<file path="src/rtl/mips_run_ctrl.sv">
// mips_run_ctrl: run/step/halt/breakpoint sequencer and executed-cycle counter for the MIPS core
module mips_run_ctrl #(
    parameter int RST_CYC  = 4,
    parameter bit AUTO_RUN = 1'b0,
    parameter int PC_W     = 8,
    parameter int CNT_W    = 16
) (
    input  logic             Clk_O,
    input  logic             Reset,
    input  logic             Run_Req,
    input  logic             Step_Req,
    input  logic             Halt_Req,
    input  logic             Clr_Cnt,
    input  logic             Bp_En,
    input  logic [PC_W-1:0]  Bp_Addr,
    input  logic [PC_W-1:0]  PC,
    output logic             Cpu_Rst,
    output logic             Cpu_En,
    output logic [1:0]       State,
    output logic             Bp_Hit,
    output logic             Step_Done,
    output logic [CNT_W-1:0] Cycle_Cnt
);
    typedef enum logic [1:0] {
        S_INIT = 2'd0,
        S_HALT = 2'd1,
        S_RUN  = 2'd2,
        S_STEP = 2'd3
    } state_t;

    localparam int              IC_W    = (RST_CYC > 1) ? $clog2(RST_CYC) : 1;
    localparam logic [IC_W-1:0] IC_LAST = IC_W'(RST_CYC - 1);

    state_t           r_state;
    logic [IC_W-1:0]  r_init_cnt;
    logic             r_cpu_rst;
    logic             r_skip;
    logic             r_bp_hit;
    logic             r_step_done;
    logic [CNT_W-1:0] r_cyc;
    logic             w_match;
    logic             w_en;

    // breakpoint only matters in RUN and is masked on the first cycle after a resume
    always_comb begin
        w_match = (r_state == S_RUN) && Bp_En && (PC == Bp_Addr) && !r_skip;
        w_en    = ((r_state == S_RUN) && !w_match) || (r_state == S_STEP);
    end

    // sequencer: reset hold, halt/step/run transitions, breakpoint stop and step completion pulse
    always_ff @(posedge Clk_O or negedge Reset) begin
        if (!Reset) begin
            r_state     <= S_INIT;
            r_init_cnt  <= '0;
            r_cpu_rst   <= 1'b1;
            r_skip      <= 1'b0;
            r_bp_hit    <= 1'b0;
            r_step_done <= 1'b0;
        end else begin
            r_step_done <= (r_state == S_STEP);
            case (r_state)
                S_INIT: begin
                    r_init_cnt <= r_init_cnt + 1'b1;
                    if (r_init_cnt == IC_LAST) begin
                        r_state   <= AUTO_RUN ? S_RUN : S_HALT;
                        r_cpu_rst <= 1'b0;
                    end
                end
                S_HALT: begin
                    if (!Halt_Req && Step_Req) begin
                        r_state  <= S_STEP;
                        r_bp_hit <= 1'b0;
                    end else if (!Halt_Req && Run_Req) begin
                        r_state  <= S_RUN;
                        r_skip   <= 1'b1;
                        r_bp_hit <= 1'b0;
                    end
                end
                S_RUN: begin
                    r_skip <= 1'b0;
                    if (w_match) begin
                        r_state  <= S_HALT;
                        r_bp_hit <= 1'b1;
                    end else if (Halt_Req) begin
                        r_state <= S_HALT;
                    end
                end
                S_STEP: r_state <= S_HALT;
            endcase
        end
    end

    // saturating count of enabled core cycles; clear wins over increment
    always_ff @(posedge Clk_O or negedge Reset) begin
        if (!Reset) r_cyc <= '0;
        else if (Clr_Cnt) r_cyc <= '0;
        else if (w_en && (r_cyc != '1)) r_cyc <= r_cyc + 1'b1;
    end

    assign Cpu_Rst   = r_cpu_rst;
    assign Cpu_En    = w_en;
    assign State     = r_state;
    assign Bp_Hit    = r_bp_hit;
    assign Step_Done = r_step_done;
    assign Cycle_Cnt = r_cyc;
endmodule

</file>
<file path="config.mk">
export PLATFORM = ihp-sg13g2
export DESIGN_NAME = mips_run_ctrl
export DESIGN_NICKNAME = d
export VERILOG_FILES = /design/src/rtl/mips_run_ctrl.sv
export SDC_FILE = /design/constraint.sdc
export NUM_CORES = 1
export LEC_CHECK = 0
export BUFFER_PORTS_ARGS = -buffer_cell sg13g2_buf_2
export CAP_MARGIN = 10
export CORE_MARGIN = 22
export CORE_UTILIZATION = 58
export CTS_BUF_LIST = sg13g2_buf_2
export CTS_CLUSTER_SIZE = 8
export DETAILED_ROUTE_END_ITERATION = 16
export PLACE_DENSITY = 0.84
export SYNTH_ARGS = -nofsm -noshare
export SYNTH_HDL_FRONTEND = slang
export SYNTH_SLANG_ARGS = --single-unit
</file>
<file path="constraint.sdc">
create_clock -name Clk_O -period 2.4 [get_ports Clk_O]
set_input_delay 0.36 -clock Clk_O [delete_from_list [all_inputs] [get_ports Clk_O]]
set_output_delay 0.36 -clock Clk_O [all_outputs]
set_load 0.02 [all_outputs]
</file>
==> results.toml, run 1 <==
[yosys]
synth_area_um2 = 2598
synth-compound-area-share = 0.06214
synthXorXnorAreaFrac = 0.03911
yosys_warnings = 1
synthCells = 169
synth_area_per_cell_um2 = 15.37
ys_types = 26
synth_seq_area_share = 0.4525
synth_mux_area_frac = 0.07682
synthesis.nets = 192
synth_seq_cells = 24
synth-simple-area-share = 0.3345
synth_comb_area_leader = "simple AND/OR/NAND/NOR gates"

[worst_setup_path]
max_stage_delay_ns = 0.27
crit_top_cell = "buf_1"
reg2reg_to = "Cycle_Cnt[2]"
r2r_setup_slack_ns = 0.84
r2r_start = "r_skip"
end_kind = "flop"
worst_ep_arrival_time_ns = 1.66
cp_num_buf_inv = 4
worstPathCellList = "buf_2 > nor2b_1 > nor4_1 > and4_1 > buf_1 > buf_1 > buf_1 > nor3_1 > mux2_1"
crit_type = "in -> reg"
crit_path_max_fanout = 8
cp.required_ns = 2.47
slowest_stage = "and4_1"
r2r_cells = 8
start_kind = "primary input"
critPathTopFamily = "simple AND/OR/NAND/NOR gates"

[pwr]
pwr-share-seq = 0.686
p_int_mw = 0.7270
power_switching_mw = 0.2093
max-vdd-ir-drop_uv = 1816
p_leak_nw = 92.68
pwr-share-clk = 0.125
power_density_nw_per_um2 = 304.3
power.share.combinational = 0.189
p_sw_frac = 0.2236
p_total_mw = 0.9365

[timing]
finalHoldViolations = 0
rsz0062_at_grt = "false"
slew_viol_final = 0
setup-violations-final = 0
worstMarginPinSlew_ns = 0.3334
fin_setup_tns_ns = 0
relSlewSlack = 0.8670
finClkSkew_ns = 0.009813
whs_ns = 0.3081
drv_fanout = 0
fin_crit_ns = 1.588
max_freq_mhz = 629.8
post-route-period-util = 0.6615

[global_routing]
antenna_found_initial = 0
first_global_vias = 1337
grtUsageTotal = 0.06061
grt_max_degree = 9
grt_pass1_wl_mm = 8.258
grt_overflow = 0

[routing]
vias = 1357
wl_per_cell_um = 23.75
metal3_length_mm = 2.098
viasPerCell = 6.085
metal2Wirelength_mm = 2.999
antenna_left = 0
routed-wl-metal4_um = 197
drc_errors = 0
wirelength_mm = 5.296
firstDrtPassIters = 4
dr.first_iter.drc_count = 60

[layout]
layout.area.seq_um2 = 1176
multiInputGateArea_um2 = 1332
stdcell_area_um2 = 3077
layout.nets = 248
nFillCells = 204
drive_gt1_frac = 0.2197
area_growth_pct = 18.44
diodes = 0

[clock_tree]
cts-htree-levels = 2
cts_setup_buffers = 0
path_clk_slew_ns = 0.07
cts-hold-fix-buffers = 0
cts_root_buffer = "buf_2"
postCtsResizedCells = 0
cts.sinks = 24
cts_buffer_depth = 2
cts_buffers = 5
clock_latency_ns = 0.20
cts_tree = "built"

[min_path]
hold_class = "reg -> reg"
hold_depth = 2
whs_endpoint = "Cpu_Rst"
hold_path_startpoint = "Cpu_Rst"

[floorplan]
taps = 0
num_rows = 17
start_util = 0.6060
core-area_um2 = 4287
die_h_um = 110.9
die_w_um = 110.9
die_area_um2 = 12310
ios = 45

[flow_run]
cap_violations = 0

[place]
hpwl_mm = 4.376
dpl_cell_area_um2 = 3032
port-buffer-count = 44
gp_congestion = 0.5299

[outcome]
outcome = "finished, final reports clean"
stage by stage:
stage	worst slack (ns)	std cells	utilization
floorplan	0.9723	169	-
global placement	0.7238	218	0.7072
detailed placement	0.6292	218	0.7072
CTS	0.8303	223	0.7177
global route	0.7428	223	0.7177
finish	0.8123	223	0.7177
registers in the layout (all words and copies together), names as in the netlist:
name        count
Bp_Hit          1
Cpu_Rst         1
Cycle_Cnt      16
State           2
Step_Done       1
r_init_cnt      2
r_skip          1
cells in the final DEF (no fill, tap or decap):
cell type,n
a21oi_1,7
a221oi_1,1
a22oi_1,1
and2_1,3
and3_1,1
and4_1,1
buf_1,12
buf_2,49
dfrbpq_1,24
inv_1,7
mux2_1,11
nand2_1,11
nand2b_1,4
nand3_1,4
nand3b_1,1
nand4_1,8
nor2_1,21
nor2b_1,18
nor3_1,13
nor4_1,6
o21ai_1,8
or2_1,1
or3_1,2
or4_1,2
xnor2_1,1
xor2_1,6
worst register-to-register path: stages, from the launching register on:
cell and delay (ns):
dfrbpq_1 0.21, nand2b_1 0.09, nor4_1 0.16, and4_1 0.27
buf_1 0.14, buf_1 0.17, buf_1 0.16, nor3_1 0.08
mux2_1 0.15
layout make-up:
| class | instances | area share |
|---|---|---|
| clock buffers | 5 | 0.01474 |
| inverters | 7 | 0.01238 |
| multi-input cells | 131 | 0.4328 |
| flip-flops and latches | 24 | 0.3821 |
| repair buffers | 56 | 0.1580 |
how the worst max path moves through the flow:
stage | from | to | slack [ns] | cells past startpoint
after detailed placement | Bp_Addr[4] | Cycle_Cnt[2] | 0.63 | 9
after CTS | Bp_Addr[4] | Cycle_Cnt[2] | 0.83 | 9
after global placement | PC[0] | Cycle_Cnt[3] | 0.72 | 9
after floorplan | PC[0] | Cpu_En | 0.97 | 6
after global routing | r_skip | Cycle_Cnt[2] | 0.74 | 8
final | Bp_Addr[4] | Cycle_Cnt[2] | 0.81 | 9
cell families (layout without fill, tap and decap cells):
group                  Yosys count  after routing
flip-flops                      24             24
AND/OR/NAND/NOR                 96             96
multiplexers                    11             11
buffers and inverters           14             68
XOR/XNOR                         7              7
AO/OA/AOI/OAI                   17             17
cells in the mapped netlist:
library cell  number  area (um2)
nor4_1             6       65.32
a221oi_1           1       14.52
a21oi_1            7       63.50
xnor2_1            1       14.52
inv_1              7       38.10
or2_1              1       9.072
nand4_1            8       87.09
xor2_1             6       87.09
nor2b_1           18       163.3
mux2_1            11       199.6
dfrbpq_1          24        1176
a22oi_1            1       10.85
buf_1              6       43.55
and2_1             3       27.22
and3_1             1       12.70
o21ai_1            8       72.58
and4_1             1       14.52
nand3b_1           1       12.70
buf_2              1       9.072
nand2_1           11       79.83
nand3_1            4       36.29
nand2b_1           4       36.29
or4_1              2       29.03
nor2_1            21       152.4
or3_1              2       25.40
nor3_1            13       117.9
power by group through the flow:
stage | Clock [mW] | Combinational (mW) | Sequential, mW
6_report | 0.117 | 0.177 | 0.642
5_1_grt | 0.136 | 0.196 | 0.647
4_1_cts | 0.122 | 0.178 | 0.642
3_5_place_dp | 0 | 0.178 | 0.653
3_3_place_gp | 0 | 0.169 | 0.650
2_1_floorplan | 0 | 0.0939 | 0.658
metal layers:
metal / share of wire / GRT usage
Metal4: 0.037 / 0.002769
Metal3: 0.40 / 0.08314
Metal5: 0 / 0
Metal2: 0.57 / 0.1681
(Power assumes the default switching activity.)
==> run 2: changes to the inputs <==
Settings changed: ABC_AREA set to 1, CORE_ASPECT_RATIO set to 0.75, CORE_UTILIZATION 58 to 49, PLACE_DENSITY 0.84 to 0.75.
Clock period 2.4 ns to 1.4 ns, I/O delays scaled along.
==> run 2 against run 1 <==
The flow now finishes with violations (negative setup slack). Power is 130% higher. Area after synthesis decreased by 2.4%. Register-to-register slack worse by 0.95 ns. Critical path depth up 3. Clock power rose by 110%. Global-route usage down 0.39 points. Worst setup slack lost 0.92 ns. Synthesized cell count is 12% higher. Via count increased by 4.1%. Utilization fell by 5.4 points.
==> results.toml, run 2 <==
[floorplan]
die_h_um = 106.3
die_area_um2 = 13510
core-area_um2 = 4993
die_w_um = 127.1
num_rows = 16
taps = 0
start_util = 0.5080
ios = 45

[routing]
wirelength_mm = 5.468
antenna_left = 0
viasPerCell = 5.288
firstDrtPassIters = 4
drc_errors = 0
wl_per_cell_um = 20.48
dr.first_iter.drc_count = 61
vias = 1412

[worst_setup_path]
worst_ep_arrival_time_ns = 1.59
crit_top_cell = "nand2_2"
max_stage_delay_ns = 0.21
cp.required_ns = 1.49
reg2reg_to = "Cycle_Cnt[1]"
worstPathCellList = "inv_2 > nor3_2 > nand4_1 > nor3_2 > nand4_1 > nor3_2 > nand3_1 > nand2_2 > nand2_2 > buf_8 > nand2_2 > nand2_2"
crit_path_max_fanout = 7
cp_num_buf_inv = 2
r2r_start = "Cycle_Cnt[2]"
slowest_stage = "dfrbpq_2"
end_kind = "flop"
r2r_setup_slack_ns = -0.11
crit_type = "reg -> reg"
critPathTopFamily = "simple AND/OR/NAND/NOR gates"
start_kind = "flop"
r2r_cells = 12
cp-startpoint = "Cycle_Cnt[2]"

[yosys]
synth_seq_cells = 24
synth_area_per_cell_um2 = 13.35
synth_top_area_cell = "dfrbpq_1"
netlist_top_cells_area = "dfrbpq_1 46%, nand2_1 11%, nand3_1 7.2%"
synth_common_cells = "38 x nand2_1, 29 x inv_1, 24 x dfrbpq_1"
ys.flop_type = "dfrbpq_1"
synth_top_area_share = 0.4635
synthesis.nets = 213
synthCells = 190
synth_seq_area_share = 0.4635
synth_area_um2 = 2537
yosysMostFrequentCell = "nand2_1"
ys_types = 22
yosys_warnings = 1

[outcome]
outcome = "complete, but fails checks"
violations = "negative setup slack"

[layout]
fin_cells = 267
layout.nets = 290
multiInputGateArea_um2 = 1230
area_growth_pct = 30.62
largest_reg_flops = 16
final_util = 0.6635
nFillCells = 294
layout_common_cells = "52 x buf_2, 27 x inv_1, 27 x buf_1, 22 x nor2_1, 21 x nand2_1"
layout.area.seq_um2 = 1183
drive_gt1_frac = 0.3184
diodes = 0
final_common_cell = "buf_2"

[timing]
relSlewSlack = 0.9044
post-route-period-util = 1.076
max_freq_mhz = 663.6
setup_ws_ns = -0.1068
drv_fanout = 0
finalHoldViolations = 0
worstMarginPinSlew_ns = 0.2397
fin_crit_ns = 1.507
slew_viol_final = 0
rsz0062_at_grt = "true"
finClkSkew_ns = 0.01188
setup-violations-final = 15

[global_routing]
first_global_vias = 1468
antenna_found_initial = 0
grt_max_degree = 9
grt_pass1_wl_mm = 8.532
grtUsageTotal = 0.05671
grt_overflow = 0

[min_path]
hold_class = "in -> async"

[flow_run]
cap_violations = 0

[pwr]
power_switching_mw = 0.6053
p_sw_frac = 0.2847
max-vdd-ir-drop_uv = 3899
p_leak_nw = 117.0
pwr-share-seq = 0.549
pwr-share-clk = 0.115
power_density_nw_per_um2 = 641.7
p_int_mw = 1.521
power.share.combinational = 0.336

[clock_tree]
cts_buffers = 5
clock_latency_ns = 0.20
cts_buffer_depth = 2
cts_tree = "built"
cts-hold-fix-buffers = 0
cts-htree-levels = 2
path_clk_slew_ns = 0.08
cts_root_buffer = "buf_2"
cts.sinks = 24

[place]
port-buffer-count = 44
dp.cells = 255
gp_congestion = 0.5137
pre_cts_ws_ns = -0.05397
hpwl_mm = 4.416
## run 2: cell count changes after synthesis, moves of 6 or more
cell | before | now
inv_1 | 7 | 29
xor2_1 | 6 | 0
mux2_1 | 11 | 1
nand3_1 | 4 | 20
nor2b_1 | 18 | 7
nand2_1 | 11 | 38
## run 2: cells by family (layout without fill, tap and decap cells)
kind of cell              after synthesis  count (layout)  synth area share
buffers and inverters                  34             111           0.08012
and+or+nand+nor                       117             117            0.3927
DFF                                    24              24            0.4635
AOI/OAI and AO/OA                      12              12           0.04505
xor gates and xnor gates                2               2           0.01145
muxes                                   1               1          0.007153
## run 2: what timing repair did
action                     in CTS  in global routing
pin swaps                       0                  1
setup buffers                   4                  3
setup endpoints to repair      15                 17
gates resized for setup        11                 12
hold endpoints to repair        0                  0
## run 2: layout make-up
type                    instances  area share
repair buffers                 75      0.2037
multi-input cells             132      0.3713
clock buffers                   7     0.01917
inverters                      29     0.04874
flip-flops and latches         24      0.3571
## run 2: worst max path at each step
stage / slack (ns) / depth (start not counted) / end
finish: -0.11 / 12 / Cycle_Cnt[1]
global route: -0.25 / 12 / Cycle_Cnt[1]
CTS: -0.07 / 12 / Cycle_Cnt[6]
detailed placement: -0.05 / 11 / Cycle_Cnt[13]
global placement: -0.008 / 11 / Cycle_Cnt[10]
floorplan: -0.21 / 12 / Cycle_Cnt[14]
## run 2: worst reg2reg max path: stages (launching register included)
cell	delay (ns)
dfrbpq_2	0.21
inv_2	0.03
nor3_2	0.10
nand4_1	0.16
nor3_2	0.11
nand4_1	0.17
nor3_2	0.11
nand3_1	0.13
nand2_2	0.09
nand2_2	0.09
buf_8	0.11
nand2_2	0.04
nand2_2	0.04
## run 2: power groups by stage
stage                     logic (mW)  clock network, mW  registers [mW]
after floorplan                0.315                  0            1.23
after global placement         0.642                  0            1.18
after detailed placement       0.652                  0            1.18
after CTS                      0.686              0.250            1.17
after global routing           0.785              0.275            1.18
final                          0.714              0.245            1.17
## run 2: per-stage QoR
stage	TNS (ns)	hold WS, ns	instance area, um2	power, mW
3_5_place_dp	-0.5638	0.2850	3117	1.836
5_1_grt	-3.403	0.1784	3313	2.235
6_report	-1.256	0.1969	3313	2.126
2_1_floorplan	-2.770	0.2716	2544	1.544
4_1_cts	-0.6763	0.1901	3250	2.101
3_3_place_gp	-0.01788	0.2781	3117	1.822
## run 2: metal layers
metal	vias up	part of all wire	global-route usage	wire, um
Metal4	0	0.016	0	86
Metal3	21	0.45	0.09122	2439
Metal2	609	0.54	0.1425	2942
Metal1	782	-	-	-
Metal5	-	0	0	0
==> run 3: changes to the inputs <==
--- a/config.mk
+++ b/config.mk
@@ -7,13 +7,12 @@
 export LEC_CHECK = 0
 export ABC_AREA = 1
-export BUFFER_PORTS_ARGS = -buffer_cell sg13g2_buf_2
 export CAP_MARGIN = 10
-export CORE_ASPECT_RATIO = 0.75
 export CORE_MARGIN = 22
-export CORE_UTILIZATION = 49
+export CORE_UTILIZATION = 57
 export CTS_BUF_LIST = sg13g2_buf_2
 export CTS_CLUSTER_SIZE = 8
 export DETAILED_ROUTE_END_ITERATION = 16
-export PLACE_DENSITY = 0.75
+export DONT_BUFFER_PORTS = 1
+export PLACE_DENSITY = 0.74
 export SYNTH_ARGS = -nofsm -noshare
 export SYNTH_HDL_FRONTEND = slang
==> constraint.sdc (replaced) <==
create_clock -name Clk_O -period 1.4 [get_ports Clk_O]
set_input_delay 0.28 -clock Clk_O [delete_from_list [all_inputs] [get_ports Clk_O]]
set_output_delay 0.28 -clock Clk_O [all_outputs]
set_load 0.02 [all_outputs]
==> run 3 against run 2 <==
The run still ends with negative setup slack unresolved. Sequential cell count unchanged. Cell count shrank 17%. Hold slack got worse by 0.081 ns. Critical endpoint is now Cycle_Cnt[4].
==> results.toml, run 3 (synthesis gave the netlist of run 2 again) <==
[routing]
vias = 1313
topRoutingLayerUsed = "Metal4"
drc_errors = 0
viasPerCell = 5.941
routed-wl-metal4_um = 112
metal2Wirelength_mm = 2.838
wirelength_mm = 5.206
firstDrtPassIters = 4
metal3_length_mm = 2.255
wl_per_cell_um = 23.56
antenna_left = 0
dr.first_iter.drc_count = 99

[place]
gp_congestion = 0.5528
hpwl_mm = 4.074
dp.cells = 209
port-buffer-count = 0
pre_cts_ws_ns = -0.1060

[timing]
max_freq_mhz = 664.1
setup-violations-final = 15
finClkSkew_ns = 0.01307
setup_ws_ns = -0.1059
relSlewSlack = 0.9151
fin_setup_tns_ns = -1.237
post-route-period-util = 1.076
rsz0062_at_grt = "true"
drv_fanout = 0
finalHoldViolations = 0
fin_crit_ns = 1.506
worstMarginPinSlew_ns = 0.2129
slew_viol_final = 0

[layout]
largest_reg_flops = 16
fin_cells = 221
area_growth_pct = 12.30
layout_common_cells = "37 x nand2_1, 27 x inv_1, 23 x buf_1, 22 x nor2_1"
final_util = 0.6692
drive_gt1_frac = 0.1312
layout.nets = 243
final_common_cell = "nand2_1"
diodes = 0

[worst_setup_path]
worst_ep_arrival_time_ns = 1.60
cp.required_ns = 1.50
crit_path_max_fanout = 8
start_kind = "flop"
crit_type = "reg -> reg"
end_kind = "flop"

[pwr]
power.share.combinational = 0.277
p_sw_frac = 0.2692
p_int_mw = 1.472
pwr-share-seq = 0.595
p_leak_nw = 97.65
pwr-share-clk = 0.128
p_total_mw = 2.014
max-vdd-ir-drop_uv = 3802
power_density_nw_per_um2 = 707.1
power_switching_mw = 0.5423

[clock_tree]
cts_tree = "built"
cts_root_buffer = "buf_2"
cts-htree-levels = 2
cts.sinks = 24
cts_buffer_depth = 2
clock_latency_ns = 0.21
path_clk_slew_ns = 0.08
cts_buffers = 5

[global_routing]
grt_overflow = 0
first_global_vias = 1297
antenna_found_initial = 0
grtUsageTotal = 0.06149
grt_max_degree = 25
grt_pass1_wl_mm = 8.215

[floorplan]
die_area_um2 = 12260
ios = 45
core-area_um2 = 4257
die_w_um = 110.7
num_rows = 17
die_h_um = 110.7
start_util = 0.5959
taps = 0

[flow_run]
cap_violations = 0

[min_path]
hold_class = "in -> reg"

[outcome]
outcome = "complete, but fails checks"
violations = "negative setup slack"
-- run 3: changes by cell type in the layout (fill, tap and decap cells not counted) --
cell,change
nand2_2,-16
a21o_2,+1
buf_4,+2
nand2_1,+16
buf_8,-1
a21oi_1,-1
a21oi_2,+1
buf_2,-43
buf_1,-4
a21o_1,-1
-- run 3: cell type report --
cell class	instances	area, um2
Fill cell	230	1408
Timing Repair Buffer	28	252.2
Inverter	29	161.5
Multi-Input combinational cell	132	1179
Clock buffer	8	72.58
Sequential cell	24	1183
-- run 3: layer usage --
| layer | GRT usage | vias to the layer above |
|---|---|---|
| Metal2 | 0.1578 | 593 |
| Metal1 | - | 692 |
| Metal4 | 0.001582 | 0 |
| Metal5 | 0 | - |
| Metal3 | 0.09489 | 28 |
-- run 3: worst max-delay path: stages, from the launching register on --
cell and delay, ns:
dfrbpq_2 0.21, nand2_2 0.06, nor3_2 0.08, nand4_1 0.16, nor3_2 0.11, nand4_1 0.17, nor3_2 0.12, nand3_1 0.13
nand2_2 0.09, nand2_2 0.06, buf_4 0.10, nand2_1 0.05, nand2_1 0.06
-- run 3: final timing paths --
path                       cells after the start  slack, ns          start       endpoint
max in group asynchronous                      0       1.20          Reset  r_init_cnt[0]
min reg2reg                                    2       0.31  r_init_cnt[1]  r_init_cnt[1]
max reg2reg                                   12      -0.11   Cycle_Cnt[0]   Cycle_Cnt[4]
min                                            1       0.12        Clr_Cnt  Cycle_Cnt[15]
max                                           12      -0.11   Cycle_Cnt[0]   Cycle_Cnt[4]
min in group asynchronous                      0       0.16          Reset  Cycle_Cnt[10]
-- run 3: timing repair --
item | CTS | global route
pin swaps | 2 | 3
hold buffers | 0 | 0
setup endpoints to repair | 16 | 18
setup buffers | 3 | 1
gates resized for setup | 2 | 9
-- run 3: through the flow --
step	cell area, um2	hold slack (ns)
final	2849	0.1159
after global routing	2849	0.08370
after CTS	2783	0.1085
after detailed placement	2685	0.2917
after global placement	2685	0.2844
after floorplan	2544	0.2716
-- run 3: power by group through the flow --
| stage | logic, mW | clock network [mW] | registers, mW |
|---|---|---|---|
| final | 0.558 | 0.258 | 1.20 |
| after floorplan | 0.315 | 0 | 1.23 |
| after global routing | 0.620 | 0.293 | 1.21 |
| after global placement | 0.458 | 0 | 1.21 |
| after CTS | 0.490 | 0.270 | 1.20 |
| after detailed placement | 0.471 | 0 | 1.22 |
